**src/rtl/score_combo_if.sv**
```systemverilog
// Player-input / score-output bundle between the hit judge, the score keeper and the HUD.
interface score_combo_if;
  logic        run;
  logic        is_triggered;
  logic [1:0]  triggered_state;
  logic        note_missed;
  logic [15:0] score;
  logic [7:0]  combo;
  logic [7:0]  max_combo;
  logic [3:0]  life;
  logic        game_over;
  logic        judge_valid;
  logic [1:0]  last_judge;

  modport master (
    output run, is_triggered, triggered_state, note_missed,
    input  score, combo, max_combo, life, game_over, judge_valid, last_judge
  );
  modport slave (
    input  run, is_triggered, triggered_state, note_missed,
    output score, combo, max_combo, life, game_over, judge_valid, last_judge
  );
endinterface

```
**src/rtl/score_combo_keeper.sv**
```systemverilog
// Rhythm-game score/combo/life keeper with an IDLE/PLAY/OVER state machine.
// Define SCORE_COMBO_BONUS_EN to double hit points once the combo reaches BONUS_TH.
module score_combo_keeper #(
  parameter int SCORE_GREAT  = 10,
  parameter int SCORE_NICE   = 5,
  parameter int SCORE_NORMAL = 2,
  parameter int LIFE_INIT    = 8,
  parameter int BONUS_TH     = 10
) (
  input  logic          system_clk,
  input  logic          rst,
  score_combo_if.slave  bus
);

  typedef enum logic [1:0] {IDLE, PLAY, OVER} state_t;

  localparam logic [15:0] PTS_GREAT  = 16'(SCORE_GREAT);
  localparam logic [15:0] PTS_NICE   = 16'(SCORE_NICE);
  localparam logic [15:0] PTS_NORMAL = 16'(SCORE_NORMAL);
  localparam logic [3:0]  LIFE_MAX   = 4'(LIFE_INIT);
  localparam logic [7:0]  BONUS_THL  = 8'(BONUS_TH);
`ifdef SCORE_COMBO_BONUS_EN
  localparam logic        BONUS_EN   = 1'b1;
`else
  localparam logic        BONUS_EN   = 1'b0;
`endif

  state_t      state_q, state_d;
  logic [15:0] score_q, score_d;
  logic [7:0]  combo_q, combo_d;
  logic [7:0]  max_combo_q, max_combo_d;
  logic [3:0]  life_q, life_d;
  logic        game_over_q, game_over_d;
  logic        judge_valid_q, judge_valid_d;
  logic [1:0]  last_judge_q, last_judge_d;
  logic        trig_prev_q, trig_prev_d;

  logic        hit, miss;
  logic [7:0]  combo_m;
  logic [3:0]  life_m;
  logic [15:0] pts, pts_eff;
  logic [16:0] score_sum;

  always_comb begin
    state_d       = state_q;
    score_d       = score_q;
    combo_d       = combo_q;
    max_combo_d   = max_combo_q;
    life_d        = life_q;
    last_judge_d  = last_judge_q;
    trig_prev_d   = bus.is_triggered;

    hit  = (state_q == PLAY) && bus.run && bus.is_triggered && !trig_prev_q;
    miss = (state_q == PLAY) && bus.run && bus.note_missed;

    // A coincident miss lands first; the hit then builds on the post-miss values.
    combo_m = miss ? 8'd0 : combo_q;
    life_m  = (miss && life_q != 4'd0) ? life_q - 4'd1 : life_q;

    case (bus.triggered_state)
      2'b11:   pts = PTS_GREAT;
      2'b10:   pts = PTS_NICE;
      2'b01:   pts = PTS_NORMAL;
      default: pts = 16'd0;
    endcase
    pts_eff   = (BONUS_EN && combo_m >= BONUS_THL) ? {pts[14:0], 1'b0} : pts;
    score_sum = {1'b0, score_q} + {1'b0, pts_eff};

    if (miss) begin
      combo_d      = combo_m;
      life_d       = life_m;
      last_judge_d = 2'b00;
    end
    if (hit) begin
      last_judge_d = bus.triggered_state;
      if (bus.triggered_state == 2'b00) begin
        combo_d = 8'd0;
        life_d  = (life_m != 4'd0) ? life_m - 4'd1 : life_m;
      end else begin
        combo_d = (combo_m == 8'hFF) ? combo_m : combo_m + 8'd1;
        score_d = score_sum[16] ? 16'hFFFF : score_sum[15:0];
        if (bus.triggered_state == 2'b11 && life_m < LIFE_MAX)
          life_d = life_m + 4'd1;
        else
          life_d = life_m;
      end
    end
    if (combo_d > max_combo_q) max_combo_d = combo_d;

    judge_valid_d = hit | miss;

    case (state_q)
      IDLE:    if (bus.run) state_d = PLAY;
      PLAY:    if (!bus.run) state_d = IDLE;
               else if (life_d == 4'd0) state_d = OVER;
      default: state_d = OVER;
    endcase
    game_over_d = (state_d == OVER);
  end

  always_ff @(posedge system_clk) begin
    if (rst) begin
      state_q       <= IDLE;
      score_q       <= 16'd0;
      combo_q       <= 8'd0;
      max_combo_q   <= 8'd0;
      life_q        <= LIFE_MAX;
      game_over_q   <= 1'b0;
      judge_valid_q <= 1'b0;
      last_judge_q  <= 2'b01;
      trig_prev_q   <= 1'b1;
    end else begin
      state_q       <= state_d;
      score_q       <= score_d;
      combo_q       <= combo_d;
      max_combo_q   <= max_combo_d;
      life_q        <= life_d;
      game_over_q   <= game_over_d;
      judge_valid_q <= judge_valid_d;
      last_judge_q  <= last_judge_d;
      trig_prev_q   <= trig_prev_d;
    end
  end

  assign bus.score       = score_q;
  assign bus.combo       = combo_q;
  assign bus.max_combo   = max_combo_q;
  assign bus.life        = life_q;
  assign bus.game_over   = game_over_q;
  assign bus.judge_valid = judge_valid_q;
  assign bus.last_judge  = last_judge_q;

endmodule

```
**src/flat_wrapper.sv**
```systemverilog
// flat-port wrapper written by rule: the top's interface ports become plain ports
module score_combo_keeper_flat 
#(
  parameter int SCORE_GREAT  = 10,
  parameter int SCORE_NICE   = 5,
  parameter int SCORE_NORMAL = 2,
  parameter int LIFE_INIT    = 8,
  parameter int BONUS_TH     = 10
)
  (system_clk, rst, bus_run, bus_is_triggered, bus_triggered_state, bus_note_missed, bus_score, bus_combo, bus_max_combo, bus_life, bus_game_over, bus_judge_valid, bus_last_judge);
  score_combo_if bus_i ();
  input  logic system_clk;
  input  logic rst;
  input wire logic [$bits(bus_i.run)-1:0] bus_run;
  input wire logic [$bits(bus_i.is_triggered)-1:0] bus_is_triggered;
  input wire logic [$bits(bus_i.triggered_state)-1:0] bus_triggered_state;
  input wire logic [$bits(bus_i.note_missed)-1:0] bus_note_missed;
  output wire logic [$bits(bus_i.score)-1:0] bus_score;
  output wire logic [$bits(bus_i.combo)-1:0] bus_combo;
  output wire logic [$bits(bus_i.max_combo)-1:0] bus_max_combo;
  output wire logic [$bits(bus_i.life)-1:0] bus_life;
  output wire logic [$bits(bus_i.game_over)-1:0] bus_game_over;
  output wire logic [$bits(bus_i.judge_valid)-1:0] bus_judge_valid;
  output wire logic [$bits(bus_i.last_judge)-1:0] bus_last_judge;
  assign bus_i.run = bus_run;
  assign bus_i.is_triggered = bus_is_triggered;
  assign bus_i.triggered_state = bus_triggered_state;
  assign bus_i.note_missed = bus_note_missed;
  assign bus_score = bus_i.score;
  assign bus_combo = bus_i.combo;
  assign bus_max_combo = bus_i.max_combo;
  assign bus_life = bus_i.life;
  assign bus_game_over = bus_i.game_over;
  assign bus_judge_valid = bus_i.judge_valid;
  assign bus_last_judge = bus_i.last_judge;
  score_combo_keeper #(.SCORE_GREAT(SCORE_GREAT), .SCORE_NICE(SCORE_NICE), .SCORE_NORMAL(SCORE_NORMAL), .LIFE_INIT(LIFE_INIT), .BONUS_TH(BONUS_TH)) u_core (.system_clk(system_clk), .rst(rst), .bus(bus_i));
endmodule
```
**config.mk**
```make
export PLATFORM = ihp-sg13g2
export DESIGN_NAME = score_combo_keeper_flat
export DESIGN_NICKNAME = d
export VERILOG_FILES = /design/src/rtl/score_combo_if.sv /design/src/rtl/score_combo_keeper.sv /design/src/flat_wrapper.sv
export SDC_FILE = /design/constraint.sdc
export NUM_CORES = 1
export LEC_CHECK = 0
export BUFFER_PORTS_ARGS = -buffer_cell sg13g2_buf_2
export CAP_MARGIN = 25
export CORE_MARGIN = 20
export CORE_UTILIZATION = 55
export DETAILED_ROUTE_END_ITERATION = 12
export PLACE_DENSITY = 0.82
export SYNTH_ARGS = -nofsm -noshare
export SYNTH_HDL_FRONTEND = slang
export SYNTH_SLANG_ARGS = --single-unit
export TNS_END_PERCENT = 50
```
**constraint.sdc**
```tcl
create_clock -name system_clk -period 2.1 [get_ports system_clk]
set_input_delay 0.105 -clock system_clk [delete_from_list [all_inputs] [get_ports system_clk]]
set_output_delay 0.105 -clock system_clk [all_outputs]
set_load 0.01 [all_outputs]
```
== Word level (Yosys, flattened, before mapping) ==
Cells that the tools add are included.

* Register bits: 43
* Input port bits: 7
* Output and inout port bits: 40
* Word-level logic and storage cells: 57

* Add/sub/neg operators: 5
* Order comparisons: 2
* Equal/unequal tests: 6
* Multiplexer cells: 19
* Bitwise logic cells: 2
* Reduce and logical (&&, ||, !) cells: 14

{| class="wikitable"
|+ Operator list
! operator !! number
|-
| 8-bit 2-to-1 mux || 5
|-
| 4-bit 2-to-1 mux || 6
|-
| 16-bit by 4-bit adder with 17-bit output || 1
|-
| 16-bit 2-to-1 mux || 1
|-
| 4-bit case mux with 3 select lines || 1
|-
| 2-bit 2-to-1 mux || 5
|-
| 8-bit by 1-bit adder with 8-bit output (second input constant) || 1
|-
| 8-bit == test (second input constant) || 1
|-
| 8-bit greater-than comparator || 1
|-
| 4-bit nonzero test || 2
|-
| 4-bit by 1-bit subtractor with 4-bit output (second input constant) || 2
|-
| 2-bit == test (second input constant) || 3
|-
| 1-bit logical AND || 6
|-
| 4-bit by 1-bit adder with 4-bit output (second input constant) || 1
|-
| 2-bit by 1-bit == test with 1-bit output (second input constant) || 2
|-
| 2-bit logical NOT || 2
|-
| 4-bit logical NOT || 1
|-
| 4-bit < comparator (second input constant) || 1
|-
| 2-bit case mux with 2 select lines || 1
|-
| 2-bit AND reduction || 1
|-
| 2-bit nonzero test || 1
|-
| 1-bit logical NOT || 1
|-
| 1-bit NOT || 1
|-
| 1-bit bitwise OR || 1
|}

== Logic depth before layout (Yosys ltp) ==
Gate-level depths: netlist (run 1).

* Word-level depth: 15
* Gate-level depth with buffers: 13
* Mapped depth without buffers: 9

== Worst setup path after synthesis (run 1) ==
No wires, ideal clock.

* Path kind: flip-flop to flip-flop
* Start: reg u_core.state_q[1]
* End: reg u_core.score_q[2] (netlist: u_core.bus.score[2])
* Library setup time: 117 ps
* Arrival: 1,712 ps
* Data required time: 1,983 ps
* Path slack: 271 ps
* Cell stages (with the launch flop): 13
* Buffers on the path: 3
* Clock period less this slack: 1,829 ps
* Cell sequence: dfrbpq_1 -> nand3b_1 -> buf_4 -> or2_1 -> buf_4 -> nor2_2 -> nor2b_2 -> and4_2 -> and4_2 -> nand3_1 -> nor3_2 -> buf_8 -> a21o_1

* Longest elaborated chain between the ends: 5

{| class="wikitable"
|+ RTL lines
! item !! line !! RTL
|-
| from (decl) || score_combo_keeper.sv:28 || <nowiki>state_t state_q, state_d;</nowiki>
|-
| from (signal assigned) || score_combo_keeper.sv:113 || <nowiki>state_q <= state_d;</nowiki>
|-
| 2-bit by 1-bit == test with 1-bit output || score_combo_keeper.sv:53 || <nowiki>hit = (state_q == PLAY) && bus.run && bus.is_triggered && !trig_prev_q;</nowiki>
|-
| 1-bit logical AND (3 in series) || score_combo_keeper.sv:53 ||
|-
| 2-bit AND reduction (no line) || n/a ||
|-
| to (signal assigned) || score_combo_keeper.sv:114 || <nowiki>score_q <= score_d;</nowiki>
|-
| to (decl) || score_combo_keeper.sv:29 || <nowiki>logic [15:0] score_q, score_d;</nowiki>
|}

Every way passes these cells.
A chain may end at the register's enable or synchronous reset.

== Worst setup path after layout (run 1) ==
* Start: reg u_core.state_q[1]
* End: reg u_core.score_q[11] (netlist: u_core.bus.score[11])

The elaborated chain is that of the path after synthesis.

==> impl_metrics.csv, run 1 <==
group,metric,value,unit
setup_path,critPathKind,"flop to flop",
place,placed_cells,394,
cells_and_area,num_antenna_cells,0,
clocking,clk_latency,0.22,ns
global_route,grt_max_degree,9,
logic_synthesis,synthDistinctLibCells,34,
detailed_routing,final_antenna_net_count,0,
logic_synthesis,synth-seq-cells,42,
detailed_routing,vias,2359,
setup_path,cpMostUsedCell,"and4_2",
setup_path,crit_start,"u_core.state_q[1]$_SDFF_PP0_",
run,cap_violations,0,
clocking,clock-sinks,42,
sta,drv_fanout,0,
logic_synthesis,avgSynthCellArea,14.96,µm²
setup_path,start_kind,"flop",
global_route,grt-ovfl-total,0,
cells_and_area,fill_cells,420,
die,die-area,17180,µm²
logic_synthesis,syn_area,4563,µm²
setup_path,cp-end-kind,"flop",
sta,finClkSkew,0.005982,ns
sta,fmax,518.4,MHz
setup_path,critPathArrivalTime,2.04,ns
clocking,cts_tree,"built",
global_route,track_usage,7.071,%
cells_and_area,layout.nets,413,
place,hpwl,6.873,mm
setup_path,required,2.21,ns
detailed_routing,route.metal3.wl,3.708,mm
detailed_routing,drc_errors,0,
place,portBuffers,46,
die,die-width,131.1,µm
sta,rsz0062_at_grt,"no",
detailed_routing,drtPass1Iterations,4,
sta,slew_headroom,86.58,%
worst_hold_path,min_path_type,"input port to flop",
detailed_routing,wl_per_cell,21.69,µm
sta,finalSetupTns,0,ns
clocking,cts_root_buf,"buf_4",
worst_hold_path,hp-start,"rst",
setup_path,slowest_delay,0.23,ns
logic_synthesis,syn-instance-count,305,
sta,setup_viol,0,
cells_and_area,mostFrequentLayoutCells,"buf_2 (47), dfrbpq_1 (42), tiehi (42)",
detailed_routing,routed-wl-metal4,237,µm
detailed_routing,drt-total-wl,8.894,mm
setup_path,crit_chain,"nand3b_1, or2_1, nor2_2, nor2b_2, and4_2, and4_2, nand3_1, nor3_2, buf_2, a21o_1",
setup_path,critPathSlowestCell,"and4_2",
clocking,cts-buffers-inserted,9,
clocking,path_clk_slew,0.05,ns
sta,period_share,91.86,%
detailed_routing,vias_per_cell,5.754,
die,initial_core_util,57.86,%
cells_and_area,final_common_cell,"buf_2",
sta,tightestPinTransition,0.3364,ns
detailed_routing,drt_iter0_drc,114,
global_route,grt_pass1_wl,14.16,mm
logic_synthesis,ys.flop_type,"dfrbpq_1",
global_route,antenna_found_initial,0,
sta,slew_violations,0,
die,core,7887,µm²
die,die-height,131.1,µm
die,ioPinCount,47,
sta,finalCriticalPeriod,1.929,ns
logic_synthesis,yosys_warnings,1,
cells_and_area,fin_cells,410,
logic_synthesis,ys_seq_area_share,45.09,%
setup_path,path_max_fanout,8,
cells_and_area,postLayoutCoreUtil,69.01,%
place,gp_congestion,0.5029,
detailed_routing,wl_metal2,4.936,mm
clocking,clk_path_buf_depth,2,
cells_and_area,post_route_cells_drive_above_1_share,15.12,%
power,total_power,1535,µW
power,ir_worst_vdd,2.604,mV
setup_path,r2r_start,"u_core.state_q[1]$_SDFF_PP0_",
die,nWellTaps,0,
sta,hold_ws,0.07091,ns
outcome,status,"complete, no violations",
clocking,cts-htree-levels,3,
power,power.density,282.1,nW/µm²
sta,hold_viol,0,
power,p_leak,0.1687,µW
global_route,grt_pass1_vias,2306,
die,rows,23,
cells_and_area,syn2layout_area_growth,19.28,%
==> repair_timing <==
action | CTS | global route
endpoints found under the hold margin | 0 | 0
endpoints found under the setup margin | 0 | 14
hold buffers | 0 | 0
gates resized for setup | 0 | 2
setup buffers | 0 | 1
==> synthesized netlist by cell type, types with 3 or more instances <==
library cell,n,share of area (%)
dfrbpq_1,42,45
nand2b_1,4,0.80
a21oi_1,27,5.4
or2_1,12,2.4
xnor2_1,6,1.9
nor3_1,8,1.6
inv_1,18,2.1
nand2_1,23,3.7
nand4_1,5,1.2
or3_1,4,1.1
and4_1,3,0.95
buf_1,10,1.6
nor4_1,5,1.2
and2_1,7,1.4
a22oi_1,8,1.9
nand3_1,23,4.6
nand3b_1,3,0.84
o21ai_1,31,6.2
xor2_1,6,1.9
nor2_1,24,3.8
a21o_1,18,5.0
==> worst max-delay path: cells and delay by family, from the launching register on <==
kind | cells | cell delay, ns
flip-flops | 1 | 0.20
AND/OR/NAND/NOR | 8 | 1.35
AO/OA/AOI/OAI | 1 | 0.09
buffers and inverters | 1 | 0.17
==> flip-flops by register name, indices dropped and copies added (netlist names) <==
name / count
u_core.bus.judge_valid: 1
u_core.state_q: 2
u_core.bus.life: 4
u_core.bus.combo: 8
u_core.bus.last_judge: 2
u_core.bus.max_combo: 8
u_core.bus.score: 16
u_core.trig_prev_q: 1
==> logic make-up after synthesis <==
family | Yosys count | share of synthesized area [%]
AND/OR/NAND/NOR | 132 | 26.68
AO/OA/AOI/OAI | 85 | 18.76
flip-flops | 42 | 45.09
buffers and inverters | 32 | 5.090
XOR/XNOR | 12 | 3.817
multiplexers | 1 | 0.3976
other | 1 | 0.1591
==> final timing paths <==
kind	cells after the start	slack (ns)	end
worst max-delay path	10	0.17	u_core.bus.score[11]$_SDFFE_PP0P_
worst min-delay path	2	0.07	u_core.bus.combo[1]$_SDFF_PP0_
worst max register to register	10	0.17	u_core.bus.score[11]$_SDFFE_PP0P_
worst min register to register	2	0.32	u_core.bus.last_judge[1]$_SDFFE_PP0P_
==> metrics by stage <==
step / instance area (µm²) / worst slack (ns)
2_1_floorplan: 4861 / 0.2712
3_3_place_gp: 5260 / 0.2096
3_5_place_dp: 5260 / 0.1022
4_1_cts: 5423 / 0.07930
5_1_grt: 5443 / 0.007728
6_report: 5443 / 0.1710
==> report_power, final <==
part	total, µW	internal (µW)	switching, µW
logic	84.5	28.8	55.6
clock network	360	166	194
registers	1090	1080	6.06
==> layer usage <==
layer,part of all wire (%),track usage [%]
Metal2,55,18.96
Metal3,42,10.43
Metal5,0.13,0
Metal4,2.7,0
==> layout make-up <==
cell class              instances  area, µm²  area share [%]
inverters                      18      97.98           1.800
tie cells                      42      304.8           5.600
repair buffers                 63      542.5           9.967
clock buffers                   9      130.6           2.400
multi-input cells             230       2277           41.83
clock inverters                 6      32.66          0.6000
flip-flops and latches         42       2058           37.80
Note: power is estimated with default switching activity, not from simulation.
==> run 2, diff against run 1 <==
- CORE_UTILIZATION: 55 -> 51
- MAX_ROUTING_LAYER: unset -> Metal4
- PLACE_DENSITY: 0.82 -> 0.78
- clock period: 2.1 -> 1.6 ns (I/O delays scaled with it)
==> impl_metrics.csv, run 2 (synthesis gave the netlist of run 1 again) <==
group,metric,value,unit
sta,slew_violations,0,
power,seqPwrFrac,70.8,%
power,internal_power,1690,µW
die,nWellTaps,0,
global_route,antenna_found_initial,0,
die,rows,24,
sta,hold_viol,0,
clocking,cts-buffers-inserted,9,
cells_and_area,largest_reg_flops,16,
setup_path,critPathKind,"flop to flop",
detailed_routing,drt_iter0_drc,179,
clocking,cts_hold_buf,0,
outcome,status,"complete, but fails checks",
power,power.density,343.5,nW/µm²
worst_hold_path,min_path_type,"input port to flop",
sta,hold_ws,0.03960,ns
sta,tightestPinTransition,0.2304,ns
power,p_sw_share,16.44,%
sta,drv_fanout,0,
sta,rsz0062_at_grt,"yes",
global_route,grt_pass1_vias,2441,
place,gp_congestion,0.5967,
clocking,cts_root_buf,"buf_4",
cells_and_area,layout.nets,453,
clocking,cts_tree,"built",
detailed_routing,final_antenna_net_count,0,
global_route,grt_max_degree,9,
setup_path,critPathArrivalTime,1.75,ns
setup_path,path_max_fanout,4,
cells_and_area,final_common_cell,"buf_2",
power,p_sw,332.5,µW
clocking,clk_path_buf_depth,2,
cells_and_area,seq_area,2059,µm²
place,dp_slack,-0.01554,ns
detailed_routing,drtPass1Iterations,4,
sta,finalCriticalPeriod,1.629,ns
cells_and_area,post_route_cells_drive_above_1_share,21.11,%
detailed_routing,drc_errors,0,
place,portBuffers,46,
die,die-width,134.6,µm
sta,finalWorstSetupSlack,-0.02935,ns
place,hpwl,7.311,mm
setup_path,start_kind,"flop",
outcome,violations,"negative setup slack",
cells_and_area,postLayoutCoreUtil,69.01,%
global_route,grt-ovfl-total,0,
detailed_routing,drt-total-wl,9.481,mm
global_route,grt_pass1_wl,14.59,mm
cells_and_area,fill_cells,431,
die,ioPinCount,47,
run,cap_violations,0,
cells_and_area,multi_input_area,2380,µm²
clocking,clock-sinks,42,
die,initial_core_util,53.47,%
cells_and_area,mostFrequentLayoutCells,"buf_2 (54), buf_1 (45), tiehi (42)",
die,die-height,134.6,µm
power,ir_worst_vdd,4.192,mV
cells_and_area,num_antenna_cells,0,
clocking,path_clk_slew,0.05,ns
die,core,8535,µm²
power,total_power,2023,µW
detailed_routing,vias,2550,
die,die-area,18110,µm²
sta,fmax,613.7,MHz
detailed_routing,vias_per_cell,5.667,
power,p_leak,0.1934,µW
sta,slew_headroom,90.81,%
sta,finClkSkew,0.005263,ns
global_route,track_usage,10.02,%
clocking,clk_latency,0.23,ns
sta,period_share,101.8,%
power,combPwrFrac,6.4,%
setup_path,required,1.72,ns
power,power.clock.fraction,22.8,%
setup_path,cp-end-kind,"flop",
sta,setup_viol,13,
cells_and_area,syn2layout_area_growth,29.07,%
detailed_routing,wl_per_cell,21.07,µm
clocking,cts-htree-levels,3,
-- run 2: timing repair --
item / CTS / global route
gates resized for setup: 4 / 25
endpoints found under the setup margin: 19 / 25
setup buffers: 1 / 9
pin swaps: 1 / 15
-- run 2: metal layers --
layer	up-vias	track usage (%)	wire length, µm
Metal4	0	0	446
Metal1	1349	-	-
Metal3	89	10.16	3757
Metal2	1112	19.85	5277
Metal5	-	-	0
-- run 2: power by group through the flow --
stage	combinational [µW]	clock (µW)	sequential, µW
CTS	117	480	1430
detailed placement	116	0	1450
global placement	113	0	1450
floorplan	74.6	0	1450
global route	143	524	1430
finish	130	460	1430
-- run 2: area by class of cell --
| cell class | instances | area share, % |
|---|---|---|
| Multi-Input combinational cell | 230 | 40.42 |
| Clock inverter | 6 | 0.5545 |
| Clock buffer | 9 | 2.218 |
| Inverter | 18 | 1.664 |
| Timing Repair Buffer | 103 | 15.00 |
| Sequential cell | 42 | 34.97 |
| Tie cell | 42 | 5.176 |
-- run 2: per-stage QoR --
stage                     std cells  setup TNS (ns)  area [µm²]
after floorplan                 346          -2.041        4863
after global placement          425     -0.00005629        5503
after detailed placement        425        -0.04826        5503
after CTS                       441               0        5703
after global routing            450          -2.743        5890
final                           450         -0.2791        5890
-- run 2: final timing paths --
| check | endpoint | slack, ns | from | cells after the start |
|---|---|---|---|---|
| hold reg to reg | u_core.bus.last_judge[1]$_SDFFE_PP0P_ | 0.31 | u_core.bus.last_judge[1]$_SDFFE_PP0P_ | 2 |
| setup reg to reg | u_core.bus.score[3]$_SDFFE_PP0P_ | -0.03 | u_core.state_q[1]$_SDFF_PP0_ | 10 |
| setup / recovery | u_core.bus.score[3]$_SDFFE_PP0P_ | -0.03 | u_core.state_q[1]$_SDFF_PP0_ | 10 |
| hold / removal | u_core.bus.combo[2]$_SDFF_PP0_ | 0.04 | rst | 2 |
-- run 2: critical path: stages (launching register included) --
cell and delay (ns):
dfrbpq_2 0.19, nand3b_1 0.12, or2_1 0.15, nor2_2 0.06, nor2b_2 0.13, and4_2 0.19, and4_2 0.17, nand3_1 0.13
nor3_2 0.17, buf_2 0.13, a21o_1 0.07
==> run 3, diff against run 2 <==
- ABC_CLOCK_PERIOD_IN_PS: unset -> 1600
- CORE_MARGIN: 20 -> 22
==> impl_metrics.csv, run 3 (synthesis gave the netlist of run 1 again) <==
group,metric,value,unit
cells_and_area,fill_cells,433,
sta,hold_viol,0,
global_route,antenna_found_initial,0,
global_route,track_usage,9.535,%
sta,slew_violations,0,
detailed_routing,final_antenna_net_count,0,
detailed_routing,vias,2603,
global_route,grt_pass1_wl,14.97,mm
sta,drv_fanout,0,
place,place_area,5541,µm²
cells_and_area,syn2layout_area_growth,30.85,%
outcome,status,"complete, but fails checks",
sta,setup_viol,6,
clocking,path_clk_slew,0.04,ns
global_route,grt_max_degree,9,
clocking,cts_hold_buf,0,
setup_path,critPathKind,"flop to flop",
setup_path,cp-end-kind,"flop",
place,portBuffers,46,
detailed_routing,drt_iter0_drc,116,
sta,fmax,607.9,MHz
power,p_leak,0.1897,µW
power,power.density,339.1,nW/µm²
cells_and_area,final_area,5971,µm²
detailed_routing,vias_per_cell,5.646,
sta,finClkSkew,0.005803,ns
power,ir_worst_vdd,3.581,mV
detailed_routing,drt-total-wl,9.839,mm
clocking,cts_tree,"built",
outcome,violations,"negative setup slack",
die,initial_core_util,53.47,%
setup_path,required,1.69,ns
die,nWellTaps,0,
clocking,clock-sinks,42,
clocking,cts-buffers-inserted,9,
setup_path,start_kind,"flop",
worst_hold_path,min_path_type,"input port to flop",
sta,tightestPinTransition,0.2462,ns
cells_and_area,post_route_cells_drive_above_1_share,21.48,%
die,ioPinCount,47,
detailed_routing,drc_errors,0,
die,die-area,19210,µm²
place,gp_congestion,0.6394,
sta,finalWorstSetupSlack,-0.04502,ns
cells_and_area,fin_cells,461,
run,cap_violations,0,
sta,finalSetupTns,-0.1443,ns
setup_path,path_max_fanout,6,
die,rows,24,
clocking,cts-htree-levels,3,
detailed_routing,wl_per_cell,21.34,µm
die,die-height,138.6,µm
sta,hold_ws,0.03156,ns
cells_and_area,largest_reg_flops,16,
sta,finalCriticalPeriod,1.645,ns
global_route,grt-ovfl-total,0,
cells_and_area,num_antenna_cells,0,
die,die-width,138.6,µm
cells_and_area,mostFrequentLayoutCells,"buf_2 (56), buf_1 (54), tiehi (42)",
setup_path,critPathArrivalTime,1.74,ns
sta,rsz0062_at_grt,"yes",
place,placed_cells,429,
power,total_power,2025,µW
cells_and_area,final_common_cell,"buf_2",
place,hpwl,7.581,mm
sta,period_share,102.8,%
sta,slew_headroom,90.18,%
global_route,grt_pass1_vias,2507,
clocking,cts_root_buf,"buf_4",
clocking,clk_path_buf_depth,2,
cells_and_area,layout.nets,464,
die,core,8535,µm²
clocking,clk_latency,0.23,ns
detailed_routing,drtPass1Iterations,4,
==> run 3: cell types whose count changed in the layout (fill, tap and decap cells not counted) <==
| cell | previous run | this run |
|---|---|---|
| nor4_2 | 3 | 2 |
| buf_1 | 45 | 54 |
| and4_1 | 2 | 3 |
| nor4_1 | 2 | 3 |
| dfrbpq_1 | 41 | 37 |
| dfrbpq_2 | 1 | 5 |
| and4_2 | 3 | 2 |
| nor3_2 | 2 | 3 |
| nor3_1 | 7 | 6 |
| buf_2 | 54 | 56 |
| nor2_1 | 20 | 21 |
| nor2_2 | 5 | 4 |
==> run 3: where the power goes <==
group	switching [µW]	internal, µW
Sequential	7.64	1430
Combinational	81.9	49.8
Clock	242	218
==> run 3: timing repair <==
item / CTS / global route
cloned: 0 / 0
resized for setup: 10 / 22
pin swaps: 7 / 18
setup buffers: 4 / 13
endpoints found under the setup margin: 18 / 26
==> run 3: cell type report <==
type / instances / area (µm²) / area share [%]
inverter: 18 / 97.98 / 1.641
sequential: 42 / 2067 / 34.61
tie: 42 / 304.8 / 5.105
clock inverter: 6 / 32.66 / 0.5469
multi-input combinational: 230 / 2371 / 39.71
clock buffer: 9 / 130.6 / 2.188
timing repair buffer: 114 / 967.1 / 16.20
==> run 3: worst max-delay path, cell delays in order (launching register included) <==
cell and delay (ns):
dfrbpq_2 0.20, buf_1 0.08, and4_1 0.22, nand4_1 0.16, a21oi_2 0.12, o21ai_1 0.11
a21o_1 0.13, or3_1 0.13, a21oi_1 0.08, a22oi_1 0.08, buf_4 0.11, o21ai_1 0.10
==> run 3: through the flow <==
| step | utilization (%) | setup slack [ns] |
|---|---|---|
| 6_report | 69.96 | -0.04502 |
| 5_1_grt | 69.96 | -0.1407 |
| 4_1_cts | 67.77 | 0.0009119 |
| 3_5_place_dp | 64.92 | -0.01466 |
| 3_3_place_gp | 64.92 | 0.01293 |
| 2_1_floorplan | - | -0.1743 |
==> run 3: final timing paths <==
| path | start | to | slack [ns] | depth (start not counted) |
|---|---|---|---|---|
| worst max-delay path | u_core.bus.combo[2]$_SDFF_PP0_ | u_core.bus.max_combo[3]$_SDFFE_PP0N_ | -0.05 | 11 |
| worst min register to register | u_core.bus.last_judge[1]$_SDFFE_PP0P_ | u_core.bus.last_judge[1]$_SDFFE_PP0P_ | 0.32 | 2 |
| worst min-delay path | bus_is_triggered | u_core.trig_prev_q$_SDFF_PP1_ | 0.03 | 2 |
| worst max register to register | u_core.bus.combo[2]$_SDFF_PP0_ | u_core.bus.max_combo[3]$_SDFFE_PP0N_ | -0.05 | 11 |
==> run 3: layer usage <==
layer | vias up | wire length [µm] | global-route usage [%]
Metal1 | 1372 | - | -
Metal4 | 0 | 728 | 0.4846
Metal3 | 96 | 3778 | 9.792
Metal2 | 1135 | 5332 | 18.25
Metal5 | - | 0 | -
